[src/rtl/payment_arb_pkg.sv]
// Shared types and helpers for the payment lane arbiter.
// Build option: PAYMENT_ARB_PRIORITY_LANE0_EN (lane 0 express priority).
package payment_arb_pkg;

  localparam int DEF_N_LANES     = 4;
  localparam int DEF_TIMEOUT_CYC = 4096;
  localparam int MAX_LANES       = 8;

  typedef enum logic [2:0] {
    ST_IDLE,
    ST_GRANT,
    ST_LAUNCH,
    ST_WAIT_BUSY,
    ST_ACTIVE,
    ST_RELEASE
  } arb_state_t;

  // Callers guarantee at most one bit set; OR-ing indices keeps it mux-free.
  function automatic logic [2:0] onehot_to_idx(input logic [MAX_LANES-1:0] oh);
    logic [2:0] idx;
    idx = '0;
    for (int i = 0; i < MAX_LANES; i++) begin
      if (oh[i]) idx = idx | 3'(i);
    end
    return idx;
  endfunction

endpackage

[src/rtl/payment_lane_arbiter_rr_pick.sv]
// Combinational round-robin selector: first requester at or after rr_ptr,
// with optional unconditional priority for lane 0.
module rr_pick
  import payment_arb_pkg::*;
#(
  parameter int N_LANES = DEF_N_LANES,
  parameter int ID_W    = $clog2(N_LANES)
) (
  input  logic [N_LANES-1:0] req,
  input  logic [ID_W-1:0]    rr_ptr,
  input  logic               prio0_en,
  output logic [N_LANES-1:0] pick,
  output logic [ID_W-1:0]    pick_idx,
  output logic               valid
);

  logic [2*N_LANES-1:0] rot_dbl;
  logic [2*N_LANES-1:0] back_dbl;
  logic [N_LANES-1:0]   rot;
  logic [N_LANES-1:0]   rot_pick;

  always_comb begin
    // Rotate so rr_ptr sits at bit 0, isolate lowest set bit, rotate back.
    rot_dbl  = {req, req} >> rr_ptr;
    rot      = rot_dbl[N_LANES-1:0];
    rot_pick = rot & (-rot);
    back_dbl = {rot_pick, rot_pick} << rr_ptr;
    pick     = back_dbl[2*N_LANES-1:N_LANES];
    if (prio0_en && req[0]) begin
      pick = {{(N_LANES-1){1'b0}}, 1'b1};
    end
    valid    = |req;
    pick_idx = ID_W'(onehot_to_idx(MAX_LANES'(pick)));
  end

endmodule

[src/rtl/payment_lane_arbiter.sv]
// Shares one payment controller among N_LANES checkout lanes with a watchdog.
// Build option: PAYMENT_ARB_PRIORITY_LANE0_EN gives lane 0 absolute priority.
module payment_lane_arbiter
  import payment_arb_pkg::*;
#(
  parameter int N_LANES     = DEF_N_LANES,
  parameter int TIMEOUT_CYC = DEF_TIMEOUT_CYC,
  parameter int ID_W        = $clog2(N_LANES),
  parameter int CNT_W       = $clog2(TIMEOUT_CYC + 1)
) (
  input  logic               clk,
  input  logic               reset,
  input  logic [N_LANES-1:0] lane_req,
  input  logic [N_LANES-1:0] lane_cancel,
  output logic [N_LANES-1:0] lane_grant,
  output logic [ID_W-1:0]    grant_id,
  output logic               busy,
  output logic               proc_init,
  output logic               proc_reset,
  input  logic               proc_light,
  input  logic               proc_abort,
  output logic [N_LANES-1:0] lane_done,
  output logic [N_LANES-1:0] lane_fail,
  output logic               timeout
);

`ifdef PAYMENT_ARB_PRIORITY_LANE0_EN
  localparam logic PRIO0 = 1'b1;
`else
  localparam logic PRIO0 = 1'b0;
`endif

  arb_state_t         state_q, state_d;
  logic [ID_W-1:0]    rr_ptr_q, rr_ptr_d;
  logic [CNT_W-1:0]   cnt_q, cnt_d;
  logic               abort_seen_q, abort_seen_d;
  logic [N_LANES-1:0] lane_grant_q, lane_grant_d;
  logic [ID_W-1:0]    grant_id_q, grant_id_d;
  logic               busy_q, busy_d;
  logic               proc_init_q, proc_init_d;
  logic               proc_reset_q, proc_reset_d;
  logic [N_LANES-1:0] lane_done_q, lane_done_d;
  logic [N_LANES-1:0] lane_fail_q, lane_fail_d;
  logic               timeout_q, timeout_d;

  logic [N_LANES-1:0] pick;
  logic [ID_W-1:0]    pick_idx;
  logic               pick_valid;
  logic [CNT_W-1:0]   cnt_inc;
  logic               timeout_hit;

  rr_pick #(
    .N_LANES (N_LANES),
    .ID_W    (ID_W)
  ) u_rr_pick (
    .req      (lane_req & ~lane_cancel),
    .rr_ptr   (rr_ptr_q),
    .prio0_en (PRIO0),
    .pick     (pick),
    .pick_idx (pick_idx),
    .valid    (pick_valid)
  );

  assign cnt_inc     = (&cnt_q) ? cnt_q : cnt_q + CNT_W'(1);
  assign timeout_hit = (cnt_inc == CNT_W'(TIMEOUT_CYC - 1));

  always_comb begin
    state_d      = state_q;
    rr_ptr_d     = rr_ptr_q;
    cnt_d        = cnt_q;
    abort_seen_d = abort_seen_q;
    lane_grant_d = lane_grant_q;
    grant_id_d   = grant_id_q;
    busy_d       = busy_q;
    proc_init_d  = 1'b0;
    proc_reset_d = 1'b0;
    lane_done_d  = '0;
    lane_fail_d  = '0;
    timeout_d    = 1'b0;

    case (state_q)
      ST_IDLE: begin
        if (pick_valid) begin
          lane_grant_d = pick;
          grant_id_d   = pick_idx;
          busy_d       = 1'b1;
          state_d      = ST_GRANT;
        end
      end
      ST_GRANT: begin
        // Last chance for the lane to back out before the controller starts.
        if (((lane_cancel & lane_grant_q) != '0) || ((lane_req & lane_grant_q) == '0)) begin
          lane_fail_d = lane_grant_q;
          state_d     = ST_RELEASE;
        end else begin
          proc_init_d = 1'b1;
          state_d     = ST_LAUNCH;
        end
      end
      ST_LAUNCH: begin
        cnt_d   = '0;
        state_d = ST_WAIT_BUSY;
      end
      ST_WAIT_BUSY: begin
        cnt_d = cnt_inc;
        if (proc_light) begin
          state_d = ST_ACTIVE;
        end else if (timeout_hit) begin
          timeout_d    = 1'b1;
          proc_reset_d = 1'b1;
          lane_fail_d  = lane_grant_q;
          state_d      = ST_RELEASE;
        end
      end
      ST_ACTIVE: begin
        cnt_d        = cnt_inc;
        abort_seen_d = abort_seen_q | proc_abort;
        // A falling light on the expiry cycle still counts as a normal finish.
        if (!proc_light) begin
          if (abort_seen_d) lane_fail_d = lane_grant_q;
          else              lane_done_d = lane_grant_q;
          state_d = ST_RELEASE;
        end else if (timeout_hit) begin
          timeout_d    = 1'b1;
          proc_reset_d = 1'b1;
          lane_fail_d  = lane_grant_q;
          state_d      = ST_RELEASE;
        end
      end
      ST_RELEASE: begin
        lane_grant_d = '0;
        busy_d       = 1'b0;
        abort_seen_d = 1'b0;
        if (!PRIO0 || (grant_id_q != '0)) begin
          rr_ptr_d = (grant_id_q == ID_W'(N_LANES - 1)) ? '0 : grant_id_q + ID_W'(1);
        end
        state_d = ST_IDLE;
      end
      default: state_d = ST_IDLE;
    endcase
  end

  always_ff @(posedge clk or posedge reset) begin
    if (reset) begin
      state_q      <= ST_IDLE;
      rr_ptr_q     <= '0;
      cnt_q        <= '0;
      abort_seen_q <= 1'b0;
      lane_grant_q <= '0;
      grant_id_q   <= '0;
      busy_q       <= 1'b0;
      proc_init_q  <= 1'b0;
      proc_reset_q <= 1'b0;
      lane_done_q  <= '0;
      lane_fail_q  <= '0;
      timeout_q    <= 1'b0;
    end else begin
      state_q      <= state_d;
      rr_ptr_q     <= rr_ptr_d;
      cnt_q        <= cnt_d;
      abort_seen_q <= abort_seen_d;
      lane_grant_q <= lane_grant_d;
      grant_id_q   <= grant_id_d;
      busy_q       <= busy_d;
      proc_init_q  <= proc_init_d;
      proc_reset_q <= proc_reset_d;
      lane_done_q  <= lane_done_d;
      lane_fail_q  <= lane_fail_d;
      timeout_q    <= timeout_d;
    end
  end

  assign lane_grant = lane_grant_q;
  assign grant_id   = grant_id_q;
  assign busy       = busy_q;
  assign proc_init  = proc_init_q;
  assign proc_reset = proc_reset_q;
  assign lane_done  = lane_done_q;
  assign lane_fail  = lane_fail_q;
  assign timeout    = timeout_q;

endmodule
[config.mk]
export PLATFORM = asap7
export DESIGN_NAME = payment_lane_arbiter
export DESIGN_NICKNAME = d
export VERILOG_FILES = /design/src/rtl/payment_arb_pkg.sv /design/src/rtl/payment_lane_arbiter_rr_pick.sv /design/src/rtl/payment_lane_arbiter.sv
export SDC_FILE = /design/constraint.sdc
export NUM_CORES = 1
export LEC_CHECK = 0
export BUFFER_PORTS_ARGS = -buffer_cell BUFx4_ASAP7_75t_R
export CAP_MARGIN = 20
export CORE_MARGIN = 3
export CORE_UTILIZATION = 48
export CORNER = BC
export CTS_CLUSTER_SIZE = 16
export DETAILED_ROUTE_END_ITERATION = 16
export GPL_TIMING_DRIVEN = 0
export PLACE_DENSITY = 0.69
export SYNTH_ARGS = -nofsm -noshare
export SYNTH_HDL_FRONTEND = slang
export SYNTH_SLANG_ARGS = --single-unit
[constraint.sdc]
# times in ps, capacitances in fF
create_clock -name clk -period 510 [get_ports clk]
set_clock_uncertainty 10 [all_clocks]
set_input_delay 76.5 -clock clk [delete_from_list [all_inputs] [get_ports clk]]
set_output_delay 76.5 -clock clk [all_outputs]
set_load 0.5 [all_outputs]
# After elaboration in Yosys (flattened, before gate mapping)
# Index checks and enable logic that the tools add are counted.
# word_totals
reg_bits	36
latchBits	0
ramBits	0
rom_bits	0
inputBits	12
n_memories	0
# op_classes
addsub	3
mul	0
div_mod_pow	0
magnitude_cmp	0
n_eq_ne	8
shift	2
n_mux	32
bitwise	6
reduce_logical	12
# ops
cell	n
two-way mux 4 bit	9
one-hot mux 13 bit (2 select lines)	1
AND 4 bit	4
two-way mux 3 bit	5
one-hot mux 3 bit (5 select lines)	1
adder 13 x 1 -> 13 bit, second input constant	1
== test 13 x 12 -> 1 bit, second input constant	1
two-way mux 13 bit	1
AND reduction 13 bit	1
one-hot mux 4 bit (3 select lines)	1
one-hot mux 4 bit (2 select lines)	1
left shift 8 x 2 -> 8 bit	1
right shift 8 x 2 -> 4 bit	1
two-way mux 1 bit	7
== test 3 x 2 -> 1 bit, second input constant	2
== test 3 bit, second input constant	2
two-way mux 2 bit	3
one-hot mux 1 bit (2 select lines)	3
nonzero test 2 bit	3
zero test 4 bit	1
negation 4 bit	1
inverter 4 bit	1
AND reduction 2 bit	2
nonzero test 4 bit	1
other kinds (9)	9

# Logic depth before layout (Yosys ltp)
# Gate-level depths: netlist of run 1.
# logic_depth
ltp_word	9
ltp_mapped	9
mapped_depth_nobuf	6

# Hierarchy
# From an unflattened synthesis of run 1, not the netlist that was laid out.
# hier_totals
cells_unflattened	266
hier_area_um2	34.802
# by_module_without_submodules
module	n_inst	cells_per_inst	area_per_inst_um2	seq_area_each_um2
payment_lane_arbiter	1	222	30.224	13.647
rr_pick	1	44	4.578	0.000

# Worst setup path before layout of run 1
# No wires, ideal clock.
# synth_path
path_type	reg2reg
startpoint	register cnt_q[3]
endpoint	register state_q[0]
setup_time_ps	14.8
arrival_time_ps	223.2
required_time_ps	485.2
setup_slack_ps	262.1
stages_incl_launch_ff	8
path_buffers	1
period_less_slack_ps	247.9
cell_sequence	DFFASRHQNx1 OR5x1 BUFx6f AND2x4 OR5x1 OR4x2 NAND3x1 OA211x2
# synth_between
elab_chain_cells	6
word_cells_on_any_way	8
cone_classes	add/sub: 1; eq/ne: 1; mux: 5; reduce/logical: 1
# synth_lines
item	line_no	text
start, declared	payment_lane_arbiter.sv:35	logic [CNT_W-1:0] cnt_q, cnt_d;
start signal, assigned	payment_lane_arbiter.sv:160	cnt_q <= cnt_d;
adder 13 x 1 -> 13 bit or AND reduction 13 bit (tied branches)	payment_lane_arbiter.sv:64	assign cnt_inc = (&cnt_q) ? cnt_q : cnt_q + CNT_W'(1);
two-way mux 13 bit *	payment_lane_arbiter.sv:64	
== test 13 x 12 -> 1 bit *	payment_lane_arbiter.sv:65	assign timeout_hit = (cnt_inc == CNT_W'(TIMEOUT_CYC - 1));
two-way mux 3 bit *	n/a	
two-way mux 3 bit, on equally long branches	n/a	
one-hot mux 3 bit (5 select lines) *	n/a	
end signal, assigned	payment_lane_arbiter.sv:158	state_q <= state_d;
end, declared	payment_lane_arbiter.sv:33	arb_state_t state_q, state_d;
# Mark *: on every way between the ends. The rest lies on a longest branch, timed or not.
# A chain may end at the register's enable or synchronous reset.

# Final worst setup path of run 1
# layout_path
startpoint	register cnt_q[0]
endpoint	register lane_fail_q[2], in the netlist lane_fail[2]
# layout_between
elab_chain_cells	6
word_cells_on_any_way	8
cone_classes	add/sub: 1; eq/ne: 1; mux: 5; reduce/logical: 1
# layout_lines
item	line_no	text
adder 13 x 1 -> 13 bit or AND reduction 13 bit (tied branches)	payment_lane_arbiter.sv:64	
two-way mux 13 bit *	payment_lane_arbiter.sv:64	
== test 13 x 12 -> 1 bit *	payment_lane_arbiter.sv:65	
two-way mux 4 bit *	payment_lane_arbiter.sv:108, payment_lane_arbiter.sv:123	
two-way mux 4 bit, on equally long branches	payment_lane_arbiter.sv:119, payment_lane_arbiter.sv:106	
one-hot mux 4 bit (3 select lines) *	payment_lane_arbiter.sv:81	case (state_q)
net lane_fail_d[2]	payment_lane_arbiter.sv:43	logic [N_LANES-1:0] lane_fail_q, lane_fail_d;
end signal, assigned	payment_lane_arbiter.sv:168	lane_fail_q <= lane_fail_d;
end, declared	payment_lane_arbiter.sv:43	
# The timed path passes the listed nets; every way through them passes the cells marked *.

==> results of run 1 <==
[through the flow]
step	power [W]	utilization [%]
2_1_floorplan	0.000362	-
3_3_place_gp	0.000413	60.2
3_5_place_dp	0.000414	60.2
4_1_cts	0.000473	61.3
5_1_grt	0.000492	61.7
6_report	0.000471	61.7
[state kept, by name, indices dropped and copies added (netlist names)]
| signal | cells |
|---|---|
| rr_ptr_q | 2 |
| grant_id | 2 |
| busy | 1 |
| proc_init | 1 |
| cnt_q | 13 |
| lane_done | 4 |
| timeout | 1 |
| lane_fail | 4 |
| state_q | 3 |
| lane_grant | 4 |
| abort_seen_q | 1 |
[area by class of cell]
cell class / instances / share of cell area [%]
multi-input combinational: 150 / 40.1
sequential: 36 / 34.7
timing repair buffer: 30 / 8.11
inverter: 47 / 5.22
tap: 58 / 4.30
tie: 36 / 4.00
buffer: 9 / 1.85
clock buffer: 8 / 1.74
[logic make-up after synthesis]
group	synth area share (%)
AO/OA/AOI/OAI	27.1
buffers and inverters	8.63
AND/OR/NAND/NOR	20.9
flip-flops	42.3
XOR/XNOR	0.994
other	0.136
[cell usage after synthesis, types with 2 or more instances]
cell         number
AND2x2            7
AND3x1           11
AO21x1           24
AO22x1            8
AOI21x1           6
AOI22x1           2
BUFx2             8
DFFASRHQNx1      36
INVx1            47
NAND2x1          11
NOR2x1           11
NOR3x1            2
OA211x2           3
OA21x2           15
OAI21x1           8
OAI22x1           5
OR2x2             7
OR3x1            10
OR4x1             4
OR4x2             3
OR5x1             2
XNOR2x2           2
[where the power goes]
part           total [W]  internal (W)  leakage [nW]  switching [W]
Clock          0.0000596     0.0000269         0.457      0.0000326
Combinational   0.000269      0.000129          15.3       0.000140
Sequential      0.000142      0.000117          3.81      0.0000245
[metal layers]
| metal | vias up | global-route usage [%] | wire length (um) |
|---|---|---|---|
| M3 | 130 | 6.36 | 264 |
| M1 | 930 | - | - |
| M5 | 0 | 1.39 | 30 |
| M7 | - | 0 | 0 |
| M6 | 0 | 0 | 0 |
| M2 | 1280 | 9.84 | 283 |
| M4 | 19 | 1.59 | 61 |
[worst max-delay path: cells and delay by family, from the launching register on]
family                 cells  cell delay (ps)
AND/OR/NAND/NOR            4              117
flip-flops                 1               59
AO/OA/AOI/OAI              2               42
buffers and inverters      1               20
[worst max-delay path by stage]
stage	slack, ps	to	depth (start not counted)	start
floorplan	262	state_q[0]	7	cnt_q[3]
global placement	251	state_q[0]	7	cnt_q[1]
detailed placement	252	state_q[0]	7	cnt_q[3]
CTS	247	lane_fail[2]	7	cnt_q[1]
global route	236	lane_fail[2]	7	cnt_q[0]
finish	244	lane_fail[2]	7	cnt_q[0]
==> impl_metrics.py, run 1 <==
metrics = {
    "finish": {
        "antenna_cells": 0,
        "fillers": 354,
        "nNetsFinal": 327,
        "final_layout_size_suffix_gt1_share_pct": 28.8,
        "seq_area_um2": 13.6,
        "design_area_um2": 39.4,
        "mostFrequentLayoutCell": "INVx1",
        "multi_input_area_um2": 15.8,
        "instances_no_fill": 374,
        "syn_to_final_growth_pct": 22.0,
        "layout_common_cells": "47 x INVx1, 36 x DFFASRHQNx1, 36 x TIEHIx1",
    },
    "critical_path": {
        "cp_max_fo": 10,
        "cp_slowest_cell": "DFFASRHQNx1",
        "path_cells": "OR5x1 -> BUFx6f -> NOR3x1 -> AOI21x1 -> OR4x2 -> OA21x2 -> NOR2x1",
        "cp-end-kind": "flop",
        "critPathArrivalTime_ps": 280,
        "slowest_delay_ps": 59,
        "crit_type": "reg -> reg",
        "rr_worst_depth": 7,
        "reg2reg_to": "lane_fail[2]",
        "ff2ff_setup_slack_ps": 244,
        "r2r-start": "cnt_q[0]",
        "critPathLaunchType": "flop",
        "critical_path_required_ps": 524,
    },
    "drt": {
        "vias": 2359,
        "drc": 0,
        "firstDrtPassIters": 3,
        "drtIter0Drc": 34,
        "wirelength_um": 639,
        "post_drt_wl_per_cell_um": 1.71,
        "ant_nets": 0,
        "viasPerCell": 6.31,
    },
    "sta": {
        "relSlewSlack_pct": 65.1,
        "final.setup.tns_ps": 0,
        "slew_violations": 0,
        "post-route-period-util_pct": 52.2,
        "setup_slack_ps": 244,
        "finalHoldViolCount": 0,
        "setup_viol": 0,
        "tightest_slew_ps": 112,
        "max_clock_freq_ghz": 3.76,
        "rsz0062_at_grt": "no",
        "period_minus_slack_ps": 266,
        "holdWs_ps": 32.3,
    },
    "place": {
        "routabilityCongestion": 0.555,
        "portBuffers": 29,
        "placed_area_um2": 38.4,
        "placed_cells": 365,
        "hpwlAfterDp_um": 507,
        "pre_cts_slack_ps": 252,
    },
    "synth": {
        "yosysTopAreaCellShare_pct": 42.3,
        "yosysWarnings": 1,
        "seq_area_frac_synth_pct": 42.3,
        "synthTopCellsByArea": "DFFASRHQNx1 42%, AO21x1 6.5%, INVx1 6.4%",
        "synth.distinct_cells": 33,
        "async_flop_share_pct": 100,
        "synth.largest_area_cell": "DFFASRHQNx1",
        "syn_inst": 243,
        "avgSynthCellArea_um2": 0.133,
        "synth_area_um2": 32.3,
        "ys_ff_latch": 36,
        "synthFlopType": "DFFASRHQNx1",
    },
    "die": {
        "core_region_area_um2": 63.8,
        "dieHeight_um": 14.2,
        "dieArea_um2": 202,
        "ios": 30,
        "placement_rows": 29,
        "start_util_pct": 50.5,
        "fp.dieW_um": 14.2,
    },
    "power_and_ir_drop": {
        "leakage_nw": 19.6,
        "irDropWorstVdd_v": 0.00302,
        "power.density_nw_per_um2": 12000,
    },
    "global_routing": {
        "grt_max_degree": 37,
        "grt_remaining_overflow": 0,
        "grtUsageTotal_pct": 3.90,
        "grt_pass1_wl_um": 1030,
        "grt_pass1_vias": 2092,
    },
    "worst_hold_path": {
        "hold_end": "lane_fail[1]",
        "min_from": "lane_grant[1]",
        "hold_depth": 1,
        "min_path_type": "reg -> reg",
    },
    "run": {
        "cap_violations": 0,
    },
    "clocking": {
        "cts_setup_buffers": 0,
        "numCtsBuffers": 5,
        "cts_htree_levels": 2,
        "clk_pin_slew_ps": 23,
        "cts_num_sinks": 36,
        "ctsResizeCount": 0,
        "worstSkewPairLatency_ps": 38,
        "clockBufferDepth": 2,
        "hold_buffers": 0,
        "cts_tree": "done",
        "root_buffer": "BUFx2",
    },
    "run_status": {
        "status": "finished clean",
    },
}
Note: power is estimated with default switching activity, not from simulation.
==> inputs of run 2 (changes only) <==
==> constraint.sdc (replaced) <==
# times in ps, capacitances in fF
create_clock -name clk -period 270 [get_ports clk]
set_clock_uncertainty 10 [all_clocks]
set_input_delay 40.5 -clock clk [delete_from_list [all_inputs] [get_ports clk]]
set_output_delay 40.5 -clock clk [all_outputs]
set_load 0.5 [all_outputs]
==> impl_metrics.py, run 2 (same netlist as run 1, synthesis figures left out) <==
metrics = {
    "critical_path": {
        "rr_worst_depth": 7,
        "cp_slowest_cell": "DFFASRHQNx1",
        "ff2ff_setup_slack_ps": 6,
        "slowest_delay_ps": 56,
        "reg2reg_to": "lane_fail[2]",
        "r2r-start": "cnt_q[2]",
        "cp-end-kind": "flop",
        "crit_top_cell": "OR5x1",
        "startpoint": "cnt_q[2]",
        "cp_max_fo": 10,
        "critical_path_required_ps": 284,
        "crit_cells": 7,
        "critPathArrivalTime_ps": 278,
        "crit_type": "reg -> reg",
        "critPathTopFamily": "simple AND/OR/NAND/NOR gates",
        "crit_buf_inv": 1,
        "path_cells": "OR5x1 -> BUFx6f -> AND2x4 -> OR5x1 -> OR4x2 -> OA21x2 -> NOR2x1",
        "critPathLaunchType": "flop",
    },
    "drt": {
        "ant_nets": 0,
        "wl_m4_um": 61,
        "m3WireLength_um": 271,
        "post_drt_wl_per_cell_um": 1.72,
        "firstDrtPassIters": 3,
        "drc": 0,
        "wirelength_um": 650,
        "route.layer.m2.wl_um": 286,
        "viasPerCell": 6.32,
        "vias": 2394,
        "drtIter0Drc": 36,
    },
    "power_and_ir_drop": {
        "p_seq_share_pct": 29.1,
        "leakage_nw": 20.1,
        "p_comb_share_pct": 58.5,
        "power.density_nw_per_um2": 22700,
        "p_int_w": 0.000530,
        "switching_share_pct": 41.5,
        "p_switching_w": 0.000377,
        "pwr-share-clk_pct": 12.4,
        "irDropWorstVdd_v": 0.00571,
    },
    "die": {
        "dieArea_um2": 202,
        "start_util_pct": 50.5,
        "ios": 30,
        "core_region_area_um2": 63.8,
        "placement_rows": 29,
        "fp.dieW_um": 14.2,
        "dieHeight_um": 14.2,
    },
    "place": {
        "portBuffers": 29,
        "routabilityCongestion": 0.555,
        "hpwlAfterDp_um": 507,
        "pre_cts_slack_ps": 11.8,
    },
    "sta": {
        "setup_slack_ps": 5.61,
        "max_clock_freq_ghz": 3.78,
        "post-route-period-util_pct": 97.9,
        "period_minus_slack_ps": 264,
        "setup_viol": 0,
        "tightest_slew_ps": 112,
        "finalHoldViolCount": 0,
        "slew_violations": 0,
        "final.setup.tns_ps": 0,
        "rsz0062_at_grt": "no",
        "relSlewSlack_pct": 65.0,
    },
    "global_routing": {
        "grt_max_degree": 37,
        "grtUsageTotal_pct": 3.90,
        "grt_remaining_overflow": 0,
        "grt_pass1_vias": 2092,
        "grt_pass1_wl_um": 1030,
    },
    "clocking": {
        "numCtsBuffers": 5,
        "root_buffer": "BUFx2",
        "clk_pin_slew_ps": 23,
        "worstSkewPairLatency_ps": 38,
        "cts_num_sinks": 36,
        "cts_htree_levels": 2,
        "cts_tree": "done",
        "clockBufferDepth": 2,
        "hold_buffers": 0,
    },
    "run": {
        "cap_violations": 0,
    },
    "finish": {
        "regMostFlops": "cnt_q",
        "antenna_cells": 0,
        "nNetsFinal": 332,
        "layout_common_cells": "47 x INVx1, 36 x DFFASRHQNx1, 36 x TIEHIx1",
        "final_layout_size_suffix_gt1_share_pct": 30.2,
        "mostFrequentLayoutCell": "INVx1",
        "syn_to_final_growth_pct": 23.8,
        "largest_register_ffs": 13,
    },
    "run_status": {
        "status": "finished clean",
    },
    "worst_hold_path": {
        "min_path_type": "in -> async",
    },
}
-- run 2: changes by cell type in the layout (fill, tap and decap cells not counted) --
cell	delta
BUFx3	+5
NOR3x1	-1
NOR3x2	+1
-- run 2: power groups by stage --
stage	Clock (W)	Combinational, W	Sequential [W]
6_report	0.000112	0.000530	0.000264
5_1_grt	0.000122	0.000558	0.000267
4_1_cts	0.000115	0.000510	0.000268
3_5_place_dp	0	0.000509	0.000273
3_3_place_gp	0	0.000507	0.000273
2_1_floorplan	0	0.000417	0.000267
-- run 2: cell type report --
type	count	area, um^2
plain buffers	9	0.729
clock buffers	8	0.685
fillers	352	23.9
inverters	47	2.06
multi-input cells	150	15.9
flip-flops and latches	36	13.6
well taps	58	1.69
tie cells	36	1.57
repair buffers	35	3.63
-- run 2: timing repair --
action                                  4_1_cts  5_1_grt
gates resized for setup                       0        1
setup buffers                                 0        5
endpoints found under the setup margin        0        5
-- run 2: worst reg2reg max path, stage by stage, from the launching register on --
cell         delay, ps
DFFASRHQNx1         56
OR5x1               42
BUFx6f              21
AND2x4              17
OR5x1               31
OR4x2               38
OA21x2              26
NOR2x1               9
-- run 2: how the worst max path moves through the flow --
stage          slack (ps)      endpoint
5_1_grt               0.2  lane_fail[2]
6_report                6  lane_fail[2]
3_5_place_dp           12    state_q[0]
3_3_place_gp           11    state_q[0]
2_1_floorplan          22    state_q[0]
4_1_cts                 7  lane_fail[2]
-- run 2: per-layer routing --
layer  GRT usage (%)  vias up  share of wire [%]
M5              1.39        0                4.6
M7                 0        -                  0
M1                 -      939                  -
M6                 0        0                  0
M2              9.84     1307                 44
M4              1.59       19                9.4
M3              6.36      129                 42
-- run 2: per-stage QoR --
step / cells / hold WS (ps) / utilization, % / instance area [um^2] / total power [W]
finish: 379 / 20.4 / 62.5 / 39.9 / 0.000907
global route: 379 / 19.5 / 62.5 / 39.9 / 0.000947
CTS: 373 / 20.8 / 61.3 / 39.1 / 0.000893
detailed placement: 365 / 33.1 / 60.2 / 38.4 / 0.000782
global placement: 365 / 32.8 / 60.2 / 38.4 / 0.000780
floorplan: 278 / 31.2 / - / 33.8 / 0.000684
==> inputs of run 3 (changes only) <==
--- a/config.mk
+++ b/config.mk
@@ -7,6 +7,7 @@
 export LEC_CHECK = 0
 export BUFFER_PORTS_ARGS = -buffer_cell BUFx4_ASAP7_75t_R
 export CAP_MARGIN = 20
+export CORE_ASPECT_RATIO = 0.5
 export CORE_MARGIN = 3
 export CORE_UTILIZATION = 48
 export CORNER = BC
==> constraint.sdc (replaced) <==
# times in ps, capacitances in fF
create_clock -name clk -period 270 [get_ports clk]
set_clock_uncertainty 10 [all_clocks]
set_input_delay 40.5 -clock clk [delete_from_list [all_inputs] [get_ports clk]]
set_output_delay 40.5 -clock clk [all_outputs]
set_load 1 [all_outputs]
==> impl_metrics.py, run 3 (same netlist as run 1, synthesis figures left out) <==
metrics = {
    "die": {
        "core_region_area_um2": 62.4,
        "dieHeight_um": 11.8,
        "fp.dieW_um": 17.6,
        "dieArea_um2": 208,
        "ios": 30,
        "start_util_pct": 51.7,
        "placement_rows": 20,
    },
    "finish": {
        "antenna_cells": 0,
        "final_layout_size_suffix_gt1_share_pct": 29.0,
        "regMostFlops": "cnt_q",
        "nNetsFinal": 328,
        "mostFrequentLayoutCell": "INVx1",
        "largest_register_ffs": 13,
        "layout_common_cells": "47 x INVx1, 36 x DFFASRHQNx1, 36 x TIEHIx1",
        "syn_to_final_growth_pct": 21.4,
    },
    "critical_path": {
        "slowest_delay_ps": 57,
        "critPathTopFamily": "simple AND/OR/NAND/NOR gates",
        "cp_max_fo": 10,
        "path_cells": "OR5x1 -> BUFx6f -> NOR3x1 -> AOI21x1 -> OR4x2 -> OA21x2 -> NOR2x1",
        "crit_type": "reg -> reg",
        "cp-end-kind": "flop",
        "critPathArrivalTime_ps": 282,
        "critPathLaunchType": "flop",
        "critical_path_required_ps": 288,
        "cp_slowest_cell": "DFFASRHQNx1",
        "crit_buf_inv": 1,
    },
    "sta": {
        "setup_viol": 0,
        "finalHoldViolCount": 0,
        "tightest_slew_ps": 117,
        "relSlewSlack_pct": 63.3,
        "period_minus_slack_ps": 264,
        "post-route-period-util_pct": 97.9,
        "max_clock_freq_ghz": 3.78,
        "slew_violations": 0,
        "holdWs_ps": 19.6,
        "rsz0062_at_grt": "no",
        "final.setup.tns_ps": 0,
    },
    "drt": {
        "post_drt_wl_per_cell_um": 1.80,
        "vias": 2393,
        "drtIter0Drc": 87,
        "viasPerCell": 6.70,
        "wirelength_um": 644,
        "ant_nets": 0,
        "drc": 0,
        "firstDrtPassIters": 2,
    },
    "run_status": {
        "status": "finished clean",
    },
    "clocking": {
        "ctsResizeCount": 0,
        "cts_htree_levels": 2,
        "worstSkewPairLatency_ps": 41,
        "cts_num_sinks": 36,
        "clk_pin_slew_ps": 18,
        "cts_tree": "done",
        "numCtsBuffers": 5,
        "root_buffer": "BUFx4",
        "clockBufferDepth": 2,
    },
    "place": {
        "hpwlAfterDp_um": 500,
        "routabilityCongestion": 0.531,
        "portBuffers": 29,
    },
    "global_routing": {
        "grtUsageTotal_pct": 3.77,
        "grt_remaining_overflow": 0,
        "grt_pass1_wl_um": 1020,
        "grt_max_degree": 37,
        "grt_pass1_vias": 2056,
    },
    "power_and_ir_drop": {
        "power.density_nw_per_um2": 23800,
        "irDropWorstVdd_v": 0.00847,
        "design_power_total_w": 0.000930,
        "leakage_nw": 19.9,
    },
    "worst_hold_path": {
        "min_path_type": "in -> reg",
    },
    "run": {
        "cap_violations": 0,
    },
}
[run 3: changes by cell type in the layout (fill, tap and decap cells not counted)]
| cell | before | now |
|---|---|---|
| BUFx12f | 0 | 1 |
| BUFx2 | 15 | 9 |
| BUFx3 | 5 | 1 |
| BUFx4 | 29 | 34 |
| BUFx8 | 1 | 0 |
| INVx3 | 0 | 1 |
| NOR3x1 | 1 | 2 |
| NOR3x2 | 1 | 0 |
[run 3: worst paths after layout]
path	start	endpoint	slack, ps	cells after the start
min in group asynchronous	reset	cnt_q[1]	20	2
worst min register to register	cnt_q[4]	cnt_q[4]	34	1
max in group asynchronous	reset	rr_ptr_q[1]	173	3
worst min-delay path	proc_abort	lane_done[3]	20	3
worst max-delay path	cnt_q[0]	lane_fail[0]	6	7
worst max register to register	cnt_q[0]	lane_fail[0]	6	7
[run 3: worst min-delay path, stage by stage]
cell,delay (ps)
BUFx4,15
OR4x1,19
NOR2x1,9
[run 3: where the power goes]
| part | internal (W) | total [W] | switching [W] | leakage (nW) |
|---|---|---|---|---|
| Combinational | 0.000247 | 0.000519 | 0.000272 | 15.4 |
| Sequential | 0.000222 | 0.000266 | 0.0000434 | 3.81 |
| Clock | 0.0000759 | 0.000145 | 0.0000694 | 0.701 |
| Total | 0.000545 | 0.000930 | 0.000385 | 19.9 |
[run 3: layout make-up]
| type | instances | area [um^2] |
|---|---|---|
| Inverter | 47 | 2.06 |
| Buffer | 9 | 0.729 |
| Tap cell | 40 | 1.17 |
| Timing Repair Buffer | 31 | 3.31 |
| Fill cell | 360 | 23.2 |
| Clock inverter | 1 | 0.0729 |
| Multi-Input combinational cell | 150 | 15.8 |
| Sequential cell | 36 | 13.6 |
| Clock buffer | 7 | 0.816 |
| Tie cell | 36 | 1.57 |
[run 3: timing repair]
action                     in CTS  in global routing
setup endpoints to repair       0                  1
setup buffers                   0                  1
hold buffers                    0                  0
[run 3: routing by layer]
layer | wire length [um] | share of wire, % | global-route usage (%) | up-vias
M2 | 234 | 36 | 7.88 | 1310
M3 | 309 | 48 | 7.26 | 128
M4 | 74 | 11 | 2.14 | 23
M7 | 0 | 0 | 0 | -
M1 | - | - | - | 932
M5 | 24 | 3.7 | 1.17 | 0
M6 | 0 | 0 | 0 | 0
[run 3: stage by stage]
stage	area (um^2)	cells	util, %	setup WS (ps)
final	39.2	357	62.8	5.59
after global routing	39.2	357	62.8	0.202
after CTS	38.8	355	62.2	7.08
after detailed placement	37.9	347	60.8	10.3
after global placement	37.9	347	60.8	9.36
after floorplan	33.8	278	-	22.1
